<file path="config.mk">
export PLATFORM = asap7
export DESIGN_NAME = mem_access_ctrl
export DESIGN_NICKNAME = d
export VERILOG_FILES = /design/src/rtl/udlx_mem_pkg.sv /design/src/rtl/mem_lane_align.sv /design/src/rtl/mem_access_ctrl.sv
export SDC_FILE = /design/constraint.sdc
export NUM_CORES = 1
export LEC_CHECK = 0
export CORE_ASPECT_RATIO = 0.9
export CORE_UTILIZATION = 45
export CORNER = BC
export CTS_CLUSTER_DIAMETER = 10
export DETAILED_ROUTE_END_ITERATION = 8
export DONT_BUFFER_PORTS = 1
export GPL_TIMING_DRIVEN = 1
export SLEW_MARGIN = 0
export SYNTH_ARGS = -nofsm -noshare
export SYNTH_HDL_FRONTEND = slang
export SYNTH_SLANG_ARGS = --single-unit
</file>
<file path="constraint.sdc">
# times in ps, capacitances in fF
create_clock -name clk -period 254 [get_ports clk]
set_input_delay 50.8 -clock clk [delete_from_list [all_inputs] [get_ports clk]]
set_output_delay 50.8 -clock clk [all_outputs]
set_load 2 [all_outputs]
</file>
<file path="src/rtl/udlx_mem_pkg.sv">
// Shared encodings for the uDLX data-memory access path: access sizes,
// sequencer states, base byte-enable patterns and the load extension helper.
package udlx_mem_pkg;

   localparam int DW = 32;

   localparam logic [1:0] SZ_BYTE = 2'b00;
   localparam logic [1:0] SZ_HALF = 2'b01;
   localparam logic [1:0] SZ_WORD = 2'b10;

   // Byte-enable patterns for offset 0; shifted right by the byte offset.
   localparam logic [3:0] BE_BYTE = 4'b1000;
   localparam logic [3:0] BE_HALF = 4'b1100;
   localparam logic [3:0] BE_WORD = 4'b1111;

   typedef enum logic [1:0] {
      ST_IDLE = 2'd0,
      ST_REQ  = 2'd1,
      ST_DONE = 2'd2
   } mem_state_t;

   // Widens a byte (is_half=0, value in [7:0]) or a half to a full word.
   function automatic logic [DW-1:0] lane_extend(input logic [15:0] val,
                                                 input logic       is_half,
                                                 input logic       sign_ext);
      logic [DW-1:0] res;
      if (is_half)
         res = {{16{sign_ext & val[15]}}, val};
      else
         res = {{24{sign_ext & val[7]}}, val[7:0]};
      return res;
   endfunction

endpackage

</file>
<file path="src/rtl/mem_lane_align.sv">
// Big-endian lane steering: byte enables, store replication, load
// extraction/extension and the alignment check for one access.
module mem_lane_align
   import udlx_mem_pkg::*;
(
   input  logic [1:0]    size,
   input  logic [1:0]    offset,
   input  logic          sign_ext,
   input  logic [DW-1:0] wr_data,
   input  logic [DW-1:0] rd_word,
   output logic [3:0]    be,
   output logic [DW-1:0] wdata,
   output logic [DW-1:0] rd_ext,
   output logic          aligned
);

   logic [7:0] lane [4];

   // lane[gi] holds bits 8*gi+7:8*gi; big-endian offset o lives in lane[3-o].
   genvar gi;
   generate
      for (gi = 0; gi < 4; gi++) begin : g_lane
         assign lane[gi] = rd_word[8*gi +: 8];
      end
   endgenerate

   always_comb begin
      be      = BE_WORD;
      wdata   = wr_data;
      rd_ext  = rd_word;
      aligned = 1'b1;
      unique case (size)
         SZ_BYTE: begin
            be     = BE_BYTE >> offset;
            wdata  = {4{wr_data[7:0]}};
            rd_ext = lane_extend({8'h00, lane[~offset]}, 1'b0, sign_ext);
         end
         SZ_HALF: begin
            be      = BE_HALF >> offset;
            wdata   = {2{wr_data[15:0]}};
            rd_ext  = offset[1] ? lane_extend({lane[1], lane[0]}, 1'b1, sign_ext)
                                : lane_extend({lane[3], lane[2]}, 1'b1, sign_ext);
            aligned = ~offset[0];
         end
         SZ_WORD, 2'b11: begin
            be      = BE_WORD;
            wdata   = wr_data;
            rd_ext  = rd_word;
            aligned = (offset == 2'b00);
         end
      endcase
   end

endmodule

</file>
<file path="src/rtl/mem_access_ctrl.sv">
// uDLX MEM-stage data-memory sequencer: one outstanding req/ack access per
// instruction, with alignment faulting, timeout abort and pipeline stall.
module mem_access_ctrl
   import udlx_mem_pkg::*;
#(
   parameter int DATA_WIDTH     = 32,
   parameter int ADDR_WIDTH     = 32,
   parameter int TIMEOUT_CYCLES = 255
) (
   input  logic                  clk,
   input  logic                  rst,
   input  logic                  mem_rd_en_in,
   input  logic                  mem_wr_en_in,
   input  logic [1:0]            mem_size_in,
   input  logic                  mem_signed_in,
   input  logic [ADDR_WIDTH-1:0] addr_in,
   input  logic [DATA_WIDTH-1:0] wr_data_in,
   output logic                  dmem_req,
   output logic                  dmem_we,
   output logic [ADDR_WIDTH-1:0] dmem_addr,
   output logic [3:0]            dmem_be,
   output logic [DATA_WIDTH-1:0] dmem_wdata,
   input  logic                  dmem_ack,
   input  logic [DATA_WIDTH-1:0] dmem_rdata,
   output logic [DATA_WIDTH-1:0] rd_data_out,
   output logic                  stall_out,
   output logic                  done_out,
   output logic                  misalign_out,
   output logic                  timeout_out
);

   localparam int CNT_W = $clog2(TIMEOUT_CYCLES + 1);
   localparam logic [CNT_W-1:0] CNT_LAST = CNT_W'(TIMEOUT_CYCLES - 1);
   localparam logic [CNT_W-1:0] CNT_MAX  = '1;

   mem_state_t state_reg, state_next;

   logic [ADDR_WIDTH-1:0] addr_reg;
   logic [3:0]            be_reg;
   logic [DATA_WIDTH-1:0] wdata_reg;
   logic                  we_reg;
   logic [1:0]            size_reg;
   logic [1:0]            off_reg;
   logic                  signed_reg;
   logic [DATA_WIDTH-1:0] rd_data_reg;
   logic [CNT_W-1:0]      cnt_reg;
   logic                  misalign_reg;
   logic                  timeout_reg;

   logic                  request;
   logic                  in_idle;
   logic                  accept;
   logic                  misalign_next;
   logic                  timeout_hit;
   logic                  load_done;

   logic [1:0]            al_size;
   logic [1:0]            al_off;
   logic                  al_sign;
   logic [3:0]            al_be;
   logic [DATA_WIDTH-1:0] al_wdata;
   logic [DATA_WIDTH-1:0] al_rd_ext;
   logic                  al_aligned;

   assign request = mem_rd_en_in | mem_wr_en_in;
   assign in_idle = (state_reg == ST_IDLE);

   // The aligner sees the live request in IDLE and the latched access afterwards,
   // so one instance serves both the store set-up and the load return.
   assign al_size = in_idle ? mem_size_in   : size_reg;
   assign al_off  = in_idle ? addr_in[1:0]  : off_reg;
   assign al_sign = in_idle ? mem_signed_in : signed_reg;

   mem_lane_align u_lane_align (
      .size     (al_size),
      .offset   (al_off),
      .sign_ext (al_sign),
      .wr_data  (wr_data_in),
      .rd_word  (dmem_rdata),
      .be       (al_be),
      .wdata    (al_wdata),
      .rd_ext   (al_rd_ext),
      .aligned  (al_aligned)
   );

   always_ff @(posedge clk) begin
      if (rst)
         state_reg <= ST_IDLE;
      else
         state_reg <= state_next;
   end

   always_comb begin
      state_next    = state_reg;
      accept        = 1'b0;
      misalign_next = 1'b0;
      timeout_hit   = 1'b0;
      load_done     = 1'b0;
      unique case (state_reg)
         ST_IDLE: begin
            if (request) begin
               if (al_aligned) begin
                  accept     = 1'b1;
                  state_next = ST_REQ;
               end else begin
                  misalign_next = 1'b1;
               end
            end
         end
         ST_REQ: begin
            // An ack on the final permitted cycle still completes normally.
            if (dmem_ack) begin
               load_done  = ~we_reg;
               state_next = ST_DONE;
            end else if (cnt_reg == CNT_LAST) begin
               timeout_hit = 1'b1;
               state_next  = ST_IDLE;
            end
         end
         ST_DONE: state_next = ST_IDLE;
         default: state_next = ST_IDLE;
      endcase
   end

   always_ff @(posedge clk) begin
      if (rst) begin
         addr_reg     <= '0;
         be_reg       <= '0;
         wdata_reg    <= '0;
         we_reg       <= 1'b0;
         size_reg     <= SZ_BYTE;
         off_reg      <= 2'b00;
         signed_reg   <= 1'b0;
         rd_data_reg  <= '0;
         cnt_reg      <= '0;
         misalign_reg <= 1'b0;
         timeout_reg  <= 1'b0;
      end else begin
         misalign_reg <= misalign_next;
         timeout_reg  <= timeout_hit;
         if (accept) begin
            addr_reg   <= {addr_in[ADDR_WIDTH-1:2], 2'b00};
            be_reg     <= al_be;
            wdata_reg  <= al_wdata;
            we_reg     <= mem_wr_en_in;
            size_reg   <= mem_size_in;
            off_reg    <= addr_in[1:0];
            signed_reg <= mem_signed_in;
            cnt_reg    <= '0;
         end else if (state_reg == ST_REQ && cnt_reg != CNT_MAX) begin
            cnt_reg <= cnt_reg + 1'b1;
         end
         if (load_done)
            rd_data_reg <= al_rd_ext;
         else if (timeout_hit)
            rd_data_reg <= '0;
      end
   end

   assign dmem_req     = (state_reg == ST_REQ);
   assign dmem_we      = we_reg;
   assign dmem_addr    = addr_reg;
   assign dmem_be      = be_reg;
   assign dmem_wdata   = wdata_reg;
   assign rd_data_out  = rd_data_reg;
   assign done_out     = (state_reg == ST_DONE);
   assign misalign_out = misalign_reg;
   assign timeout_out  = timeout_reg;
   assign stall_out    = accept | (state_reg == ST_REQ);

endmodule

</file>
Yosys cells after proc, flatten, opt, wreduce, memory -nomap -nowiden
Cells that the tools add are included.

Word-level logic and storage cells: 73. Register bits: 116. Output and inout bits: 106. Input port bits: 104.

Bitwise logic cells: 11. Multiplexer cells: 27. Eq/ne operators: 10. Reductions and logical operators: 9. Shift-type cells: 2. Magnitude comparators: 1. $add $sub $neg: 1.

Operators with widths (number): case mux 32 bit (3 select lines) (2); two-way mux 32 bit (3); binary-select mux 8 bit (select 2 bit) (1); two-way mux 8 bit (2); two-way mux 2 bit (6); case mux 4 bit (3 select lines) (1); two-way mux 1 bit (10); adder 8 x 1 -> 8 bit (second input constant) (1); == test 8 bit (second input constant) (1); inequality test 8 bit (second input constant) (1); >> shifter 4 x 2 -> 4 bit (first input constant) (2); == test 2 bit (second input constant) (3); zero test 2 bit (3); == test 2 x 1 -> 1 bit (second input constant) (2); inverter 1 bit (4); case mux 2 bit (2 select lines) (1); OR reduction 2 bit (2); bitwise AND 1 bit (3); >= comparator 3 bit (second input constant) (1); inequality test 3 x 1 -> 1 bit (second input constant) (1); inverter 2 -> 3 bit (1); AND reduction 3 bit (1); OR reduction 3 bit (1); inequality test 2 x 1 -> 1 bit (second input constant) (1); 6 further kinds (7).

Logic depth before layout (Yosys ltp)
Gate-level depths: netlist of the first run.

Depth after elaboration: 10. Mapped depth: 9. Gate-level depth less buffers: 7.

By module
Synthesis of the first run repeated with hierarchy kept, for this count alone.

Cell total of the unflattened synthesis: 663. Area, all modules: 83.208 sq um.

By module, submodules not included: mem_access_ctrl (cells an instance 499, area each 66.820 sq um, sequential area each 33.826 sq um, instances 1); mem_lane_align (cells an instance 164, area each 16.388 sq um, sequential area each 0.000 sq um, instances 1).

Worst setup path after synthesis of the first run
Ideal clock, no wire load.

Kind: reg-to-output. Start: register state_reg[1]. End: output port stall_out. Data required time: 203.2 ps. Stages on the path, launching flop included: 9. Arrival time: 215.2 ps. Path buffers: 3. Path slack: -12.0 ps. Cells stage by stage: DFFHQNx1 NAND2x2 NAND2x1 AND2x2 AO221x1 BUFx6f BUFx6f BUFx3 NAND2x1.

Word-level cells in the longest chain between the ends: 9. Elaborated cells on any way between the ends: 15. Classes of those cells: eq/ne: 4; mux: 6; bitwise: 2; reduce/logical: 3.

RTL lines: start: declaration (RTL line mem_access_ctrl.sv:36) `mem_state_t state_reg, state_next;`; start signal: assignment (RTL line mem_access_ctrl.sv:90) `state_reg <= state_next;`; zero test 2 bit (RTL line mem_access_ctrl.sv:66, mem_access_ctrl.sv:99); two-way mux 2 bit (RTL line mem_access_ctrl.sv:70) `assign al_size = in_idle ? mem_size_in : size_reg;`; == test 2 bit (RTL line mem_lane_align.sv:32) `unique case (size)`; OR reduction 2 bit (RTL line mem_lane_align.sv:32); case mux 1 bit (2 select lines) (RTL line mem_lane_align.sv:32); two-way mux 1 bit (RTL line mem_access_ctrl.sv:102) `if (al_aligned) begin`; two-way mux 1 bit (RTL line mem_access_ctrl.sv:101) `if (request) begin`; two-way mux 1 bit (RTL line mem_access_ctrl.sv:99) `unique case (state_reg)`; OR 1 bit * (RTL line mem_access_ctrl.sv:169) `assign stall_out = accept | (state_reg == ST_REQ);`; end: declaration (RTL line mem_access_ctrl.sv:26) `output logic stall_out,`.

Mark *: on every way between the ends. The rest lies on a longest branch, timed or not.

Worst setup path after layout of the first run
Start: register state_reg[0]. End: output port stall_out.

The elaborated chain is that of the path after synthesis.

==> results.yml, run 1 <==
run_status:
  outcome: "complete, but fails checks"
  violations: "negative setup slack"
power_and_ir_drop:
  clkPwrFrac: 0.267
  power_frac_comb: 0.430
  p_leak_nw: 63.5
  power_switching_mw: 1.36
  p_sw_frac: 0.333
  ir_drop_mv: 9.64
  p_total_mw: 4.08
  p_per_area_mw_per_mm2: 43300
  internal_power_mw: 2.72
  sequentialPowerShare: 0.303
timing:
  max_freq_mhz: 3660
  setup_ws_ps: -18.9
  finalCriticalPeriod_ps: 273
  setup_violations: 1
  slew_violations: 0
  rsz0062_at_grt: "true"
  hold_violations: 0
  fin_skew_ps: 3.38
  finalCritPeriodShare: 1.07
  slew_headroom: 0.712
  worstMarginPinSlew_ps: 92.3
  whs_ps: 8.99
cells_and_area:
  post-route-util: 0.517
  num-nets-final: 792
  final_cell_mix: "DFFHQNx1, INVx1, OA211x2"
  postLayoutCellArea_um2: 94.3
  area_growth_pct: 12.4
  final.fill_count: 936
  final_common_cell: "DFFHQNx1"
  diodes: 0
  drive_above_1_share: 0.410
clocking:
  cts_tree: "built"
  clk_pin_slew_ps: 12
  numClockSinks: 116
  h-tree-depth: 4
  clk_latency_ps: 61
  max-clock-path-buffers: 2
  cts-root-buf: "BUFx4"
  cts_inserted_buffers: 17
placement:
  gp_congestion: 0.584
  place_area_um2: 85.1
  place_hpwl_um: 1510
  place_ws_ps: 0.371
  port_buffers: 0
floorplanning:
  die_y_um: 15.0
  start_util: 0.460
  core_area_um2: 182
  rows: 47
  die_area_um2: 245
  die_w_um: 16.4
  io_pins: 210
synthesis:
  syn_area_per_cell_um2: 0.124
  async_reset_ff_frac: 0
  post_synth_inst_count: 674
  syn_area_um2: 83.9
  ys_seq_area_frac: 0.403
  synth_seq_cells: 116
  synthFlopType: "DFFHQNx1"
  synth.distinct_cells: 35
  yosysWarnings: 1
flow_run:
  drv_cap: 0
global_route:
  grt_pass1_wl_um: 3100
  grt_pass1_vias: 5696
  globalRouteOverflowTotal: 0
  grt_usage: 0.100
  grt_max_degree: 43
route:
  vias: 6323
  wl_per_cell_um: 2.64
  vias_per_cell: 7.96
  drt_iter0_markers: 205
  ant_nets: 0
  dr.pass1.iters: 4
  wl_um: 2100
  drc: 0
worst_setup_path:
  cpMaxStageDelayCell: "DFFHQNx2"
  worst-path-max-fanout: 8
  path_common_cell: "NAND2x2"
  crit_path_end_kind: "output port"
  worst_setup_path_start_kind: "flip-flop"
  cp_data_required_time_ps: 203
  critPathKind: "flip-flop to output port"
  critPathArrivalTime_ps: 222
  critPathMaxStageDelay_ps: 50
  path_cells: "NAND2x2, AND2x2, NOR2x1, AO221x2, BUFx6f, NAND2x2"
hold_path:
  hp-class: "input pin to flip-flop"
==> cells in the mapped netlist (2+ instances only) <==
cell / number / area (um^2)
AND2x4: 2 / 0.292
AND2x2: 51 / 4.46
INVx1: 112 / 4.90
AO21x1: 18 / 1.57
AO22x1: 8 / 1.05
BUFx2: 39 / 2.84
OA22x2: 8 / 1.17
OR4x1: 10 / 1.02
AOI211x1: 3 / 0.525
OR3x1: 37 / 3.24
AND3x1: 17 / 1.49
OAI21x1: 3 / 0.350
OA21x2: 19 / 1.94
BUFx3: 6 / 0.525
AO32x1: 38 / 4.43
NOR2x1: 4 / 0.350
AO221x1: 10 / 1.46
OR2x2: 44 / 3.85
OA211x2: 75 / 8.75
DFFHQNx1: 116 / 33.8
NOR3x1: 2 / 0.321
AND4x1: 4 / 0.408
OR5x1: 3 / 0.350
BUFx6f: 4 / 0.583
NAND2x1: 31 / 2.71
==> layer usage <==
layer / part of all wire / vias to the layer above / GRT usage / wire length [um]
M1: - / 2372 / - / -
M2: 0.37 / 3266 / 0.232 / 776
M3: 0.39 / 539 / 0.159 / 824
M4: 0.14 / 146 / 0.0504 / 299
M5: 0.095 / 0 / 0.0598 / 200
M6: 0 / 0 / 0 / 0
M7: 0 / - / 0 / 0
==> worst max-delay path, delay by kind of cell, from the launching register on <==
family / cells / cell delay [ps]
buffers and inverters: 1 / 14
flip-flops: 1 / 50
AO/OA/AOI/OAI: 1 / 28
AND/OR/NAND/NOR: 4 / 66
==> kinds of logic after synthesis <==
group                  after synthesis  share of synthesized area
buffers and inverters              162                      0.107
AND/OR/NAND/NOR                    208                      0.226
other                                1                   0.000521
flip-flops                         116                      0.403
AO/OA/AOI/OAI                      186                      0.262
XOR/XNOR                             1                    0.00191
==> metrics by stage <==
step,cells,setup TNS (ps)
6_report,794,-18.9
5_1_grt,794,-27.7
4_1_cts,792,-34.3
3_5_place_dp,742,0
3_3_place_gp,742,0
2_1_floorplan,675,0
==> repair_timing <==
item / CTS / global route
pin swaps: 29 / 1
setup buffers: 12 / 0
endpoints found under the hold margin: 8 / 1
resized for setup: 7 / 0
gates cloned: 0 / 1
endpoints found under the setup margin: 1 / 25
hold buffers: 7 / 1
==> final cells by class <==
| cell class | count | area, um^2 | share of cell area |
|---|---|---|---|
| Tie cell | 2 | 0.0875 | 0.000928 |
| Clock buffer | 27 | 6.72 | 0.0713 |
| Multi-Input combinational cell | 396 | 41.5 | 0.440 |
| Sequential cell | 116 | 33.9 | 0.359 |
| Clock inverter | 4 | 0.350 | 0.00371 |
| Tap cell | 94 | 2.74 | 0.0291 |
| Inverter | 112 | 4.91 | 0.0521 |
| Timing Repair Buffer | 43 | 4.11 | 0.0436 |
==> path summary, 6_finish.rpt <==
| check | from | to | slack [ps] | cells after the start |
|---|---|---|---|---|
| max | state_reg[0] | stall_out | -19 | 6 |
| min | dmem_rdata[1] | rd_data_out[1] | 9 | 2 |
| max reg2reg | state_reg[0] | rd_data_out[12] | 4 | 9 |
| min reg2reg | dmem_be[2] | dmem_be[2] | 42 | 1 |
==> power by group through the flow <==
stage                     sequential [mW]  clock, mW  combinational, mW
after CTS                            1.24       1.10               1.74
after global placement               1.26          0               1.65
final                                1.24       1.09               1.75
after floorplan                      1.25          0               1.54
after global routing                 1.25       1.12               1.83
after detailed placement             1.26          0               1.67
No activity file was read; power rests on OpenSTA's default activity.
==> run 2, diff against run 1 <==
Settings changed: CORE_UTILIZATION 45 to 57, PLACE_DENSITY from default to 0.81.
==> run 2 against run 1 <==
The run still ends with negative setup slack unresolved. Design area fell by 0.42%. Critical path depth did not move. Fmax fell by 0.56%. Non-clock buffer count rose by 1. Global-route usage rose by 2.1 points. Sequential power barely moved. Cell count fell by 0.63%. Wire length fell by 1.8%. Via count rose by 1.1%. Critical endpoint unchanged. Setup slack got worse by 1.5 ps. Clock power fell by 13%. Die area fell by 19%.
==> results.yml, run 2 (synthesis gave the netlist of run 1 again) <==
route:
  drt_iter0_markers: 191
  vias: 6391
  wl_um: 2060
  wl_m2_um: 649
  vias_per_cell: 8.10
  dr.pass1.iters: 4
  wl_m4_um: 364
  dr_wl_m3_um: 852
  wl_per_cell_um: 2.61
  ant_nets: 0
  drc: 0
clocking:
  cts_tree: "built"
  clk_pin_slew_ps: 11
  clk_latency_ps: 62
  h-tree-depth: 4
  max-clock-path-buffers: 2
  numClockSinks: 116
  cts-root-buf: "BUFx4"
  cts_inserted_buffers: 17
run_status:
  outcome: "complete, but fails checks"
  violations: "negative setup slack"
floorplanning:
  start_util: 0.580
  die_y_um: 13.5
  die_area_um2: 200
  die_w_um: 14.8
  io_pins: 210
  core_area_um2: 145
  rows: 42
timing:
  finalCritPeriodShare: 1.08
  max_freq_mhz: 3640
  setup_violations: 1
  slew_violations: 0
  worstMarginPinSlew_ps: 113
  slew_headroom: 0.647
  rsz0062_at_grt: "true"
  whs_ps: 8.50
  fin_skew_ps: 4.11
  setup_ws_ps: -20.4
  hold_violations: 0
  finalCriticalPeriod_ps: 274
cells_and_area:
  final.fill_count: 699
  area_growth_pct: 11.9
  multi_input_area_um2: 41.9
  final-seq-area_um2: 33.9
  finalNonFillerCells: 789
  diodes: 0
  final_cell_mix: "DFFHQNx1, INVx1, OA211x2"
  final_common_cell: "DFFHQNx1"
  drive_above_1_share: 0.414
  num-nets-final: 796
worst_setup_path:
  critPathKind: "flip-flop to output port"
  critPathArrivalTime_ps: 224
  cp_num_buf_inv: 1
  reg2reg_slack_ps: 5
  path_common_cell: "NAND2x2"
  cpMaxStageDelayCell: "DFFHQNx2"
  cp_data_required_time_ps: 203
  crit_path_end_kind: "output port"
  worst-path-max-fanout: 6
  crit_start: "state_reg[0]"
  worst_setup_path_start_kind: "flip-flop"
  crit_family: "simple AND/OR/NAND/NOR gates"
  critPathMaxStageDelay_ps: 51
  path_cells: "NAND2x2, AND3x4, NOR2x2, AO221x2, BUFx12f, NAND2x2"
  worstReg2RegStart: "state_reg[1]"
hold_path:
  min-delay-start: "mem_wr_en_in"
  hp-class: "input pin to flip-flop"
placement:
  gp_congestion: 0.561
  place_ws_ps: -1.94
  dp_cells: 733
  place_hpwl_um: 1450
  port_buffers: 0
global_route:
  grt_pass1_vias: 5828
  grt_usage: 0.122
  grt_max_degree: 49
  globalRouteOverflowTotal: 0
  grt_pass1_wl_um: 3030
power_and_ir_drop:
  p_per_area_mw_per_mm2: 42300
  ir_drop_mv: 14.5
  p_leak_nw: 63.2
flow_run:
  drv_cap: 0
## run 2: cell types whose count changed in the layout (fill, tap and decap cells not counted), moves of 2 or more
cell,change
BUFx12,-5
INVx3,+2
INVx5,+2
OA211x2,+2
## run 2: power breakdown
group | internal [mW] | switching, mW
combinational | 0.832 | 0.957
sequential | 1.13 | 0.101
clock | 0.612 | 0.337
total | 2.58 | 1.39
## run 2: cell type report
| class | count | area share |
|---|---|---|
| Inverter | 112 | 0.0523 |
| Tap cell | 84 | 0.0261 |
| Tie cell | 2 | 0.000932 |
| Timing Repair Buffer | 44 | 0.0464 |
| Clock buffer | 22 | 0.0553 |
| Clock inverter | 10 | 0.0121 |
| Multi-Input combinational cell | 399 | 0.446 |
| Sequential cell | 116 | 0.361 |
## run 2: path summary, 6_finish.rpt
path,endpoint,cells past startpoint
max,stall_out,6
min,misalign_out,3
max reg2reg,rd_data_out[14],10
min reg2reg,dmem_be[2],1
## run 2: worst min-delay path: cells and delay by family
| family | cells | cell delay (ps) |
|---|---|---|
| AO/OA/AOI/OAI | 1 | 12 |
| AND/OR/NAND/NOR | 1 | 12 |
| buffers and inverters | 1 | 5 |
## run 2: timing repair
action | 4_1_cts | 5_1_grt
endpoints found under the hold margin | 7 | 2
setup buffers | 11 | 0
setup endpoints to repair | 1 | 26
resized for setup | 5 | 6
pin swaps | 5 | 8
gates cloned | 3 | 2
hold buffers | 7 | 1
## run 2: routing by layer
layer,global-route usage,vias to the layer above,share of wire
M1,-,2388,-
M2,0.261,3259,0.31
M3,0.214,588,0.41
M4,0.0657,156,0.18
M5,0.0637,0,0.095
M6,0,0,0
M7,0,-,0
## run 2: per-stage QoR
step	instance area, um^2	power, mW	setup TNS [ps]	utilization
floorplan	84.3	2.79	0	-
detailed placement	85.0	2.93	-15.0	0.588
global placement	85.0	2.91	0	0.588
finish	93.9	3.97	-20.4	0.650
global route	93.9	4.08	-33.6	0.650
CTS	93.4	3.95	-18.7	0.646
==> run 3, diff against run 2 <==
Settings changed: ABC_CLOCK_PERIOD_IN_PS from default to 254, CORE_UTILIZATION 57 to 25, CTS_CLUSTER_SIZE from default to 8, PLACE_DENSITY 0.81 to 0.45.
==> run 3 against run 2 <==
The flow still finishes with violations (negative setup slack). Global-route usage is 5.1 points lower. Sequential cell count stayed put. Clock power is 1% higher. Setup slack worse by 5.2 ps. Clock skew is 0.77 ps lower. Critical path type unchanged. Highest routed layer unchanged. Clock-buffer cell count is 3 higher.
==> results.yml, run 3 (synthesis gave the netlist of run 1 again) <==
run_status:
  outcome: "complete, but fails checks"
  violations: "negative setup slack"
hold_path:
  hp-class: "input pin to flip-flop"
flow_run:
  drv_cap: 0
timing:
  fin_skew_ps: 3.34
  slew_headroom: 0.670
  finalSetupTns_ps: -54.2
  setup_ws_ps: -25.6
  setup_violations: 9
  finalCritPeriodShare: 1.10
  whs_ps: 7.73
  slew_violations: 0
  hold_violations: 0
  max_freq_mhz: 3580
  rsz0062_at_grt: "true"
  finalCriticalPeriod_ps: 280
  worstMarginPinSlew_ps: 106
route:
  vias_per_cell: 7.44
  dr.pass1.iters: 4
  drc: 0
  wl_per_cell_um: 2.96
  wl_um: 2540
  vias: 6392
  ant_nets: 0
  drt_iter0_markers: 183
clocking:
  cts_tree: "built"
  max-clock-path-buffers: 2
  cts-root-buf: "BUFx4"
  h-tree-depth: 4
  cts_inserted_buffers: 17
  clk_pin_slew_ps: 13
  numClockSinks: 116
  clk_latency_ps: 62
cells_and_area:
  multi_input_area_um2: 41.5
  diodes: 0
  area_growth_pct: 18.6
  drive_above_1_share: 0.434
  final-seq-area_um2: 33.9
  finalNonFillerCells: 859
  final_cell_mix: "DFFHQNx1, INVx1, OA211x2"
  final.fill_count: 1506
  post-route-util: 0.299
  num-nets-final: 822
  final_common_cell: "DFFHQNx1"
global_route:
  globalRouteOverflowTotal: 0
  grt_pass1_wl_um: 3480
  grt_usage: 0.0708
  grt_pass1_vias: 5452
  grt_max_degree: 46
power_and_ir_drop:
  p_per_area_mw_per_mm2: 43400
  internal_power_mw: 2.86
  p_total_mw: 4.32
  power_switching_mw: 1.46
  clkPwrFrac: 0.222
  power_frac_comb: 0.493
  ir_drop_mv: 7.40
  sequentialPowerShare: 0.284
  p_sw_frac: 0.338
  p_leak_nw: 68.4
worst_setup_path:
  critPathKind: "flip-flop to output port"
  worst-path-max-fanout: 6
  worst_setup_path_start_kind: "flip-flop"
  cp_data_required_time_ps: 203
  crit_path_end_kind: "output port"
  critPathArrivalTime_ps: 229
floorplanning:
  start_util: 0.252
  die_area_um2: 413
  rows: 64
  die_w_um: 21.3
  io_pins: 210
  core_area_um2: 333
  die_y_um: 19.4
placement:
  port_buffers: 0
  place_hpwl_um: 1750
  gp_congestion: 0.546
  dp_cells: 791
==> run 3: cell types whose count changed in the layout (fill, tap and decap cells not counted), moves of 3 or more <==
cell / previous run / this run
BUFx3: 26 / 39
BUFx6f: 7 / 16
BUFx12f: 1 / 8
BUFx12: 0 / 5
OA211x2: 78 / 75
==> run 3: worst max-delay path: stages (launching register included) <==
cell and delay [ps]:
DFFHQNx2 52, NAND2x2 22, BUFx6f 17, NAND2x2 6, AND2x4 13, AO221x2 30, BUFx12f 15, NAND2x2 8
==> run 3: per-stage QoR <==
stage / cell area, um^2 / setup slack (ps)
after global placement: 88.1 / 6.10
final: 99.5 / -25.6
after global routing: 99.5 / -35.6
after detailed placement: 88.1 / 3.90
after CTS: 95.9 / -31.5
after floorplan: 84.3 / 0.408
==> run 3: power by group through the flow <==
stage          Sequential, mW  Clock, mW  Combinational (mW)
3_5_place_dp             1.25          0                1.82
5_1_grt                  1.24       1.00                2.23
4_1_cts                  1.23      0.976                1.91
6_report                 1.23      0.959                2.13
3_3_place_gp             1.25          0                1.82
2_1_floorplan            1.25          0                1.54
==> run 3: path summary, 6_finish.rpt <==
path / startpoint / endpoint / slack, ps / depth (start not counted)
setup / recovery: state_reg[1] / stall_out / -26 / 7
hold / removal: dmem_rdata[27] / rd_data_out[11] / 8 / 2
setup reg to reg: state_reg[1] / dmem_addr[4] / -6 / 12
hold reg to reg: dmem_be[0] / dmem_be[0] / 41 / 1
==> run 3: cell type report <==
class / instances / area share
Clock inverter: 7 / 0.00601
Timing Repair Buffer: 74 / 0.0939
Multi-Input combinational cell: 395 / 0.417
Clock buffer: 25 / 0.0551
Sequential cell: 116 / 0.340
Tie cell: 2 / 0.000879
Tap cell: 128 / 0.0375
Inverter: 112 / 0.0494
==> run 3: layer usage <==
| metal | vias to the layer above | wire length [um] | global-route usage |
|---|---|---|---|
| M1 | 2430 | - | - |
| M6 | 0 | 0 | 0 |
| M4 | 150 | 307 | 0.0368 |
| M5 | 0 | 225 | 0.0392 |
| M2 | 3328 | 1020 | 0.165 |
| M3 | 484 | 990 | 0.112 |
| M7 | - | 0 | 0 |
==> run 3: timing repair <==
action / in CTS / in global routing
cloned: 1 / 7
pin swaps: 7 / 23
endpoints found under the setup margin: 1 / 88
setup buffers: 8 / 14
hold endpoints to repair: 8 / 1
hold buffers: 6 / 1
gates resized for setup: 10 / 30
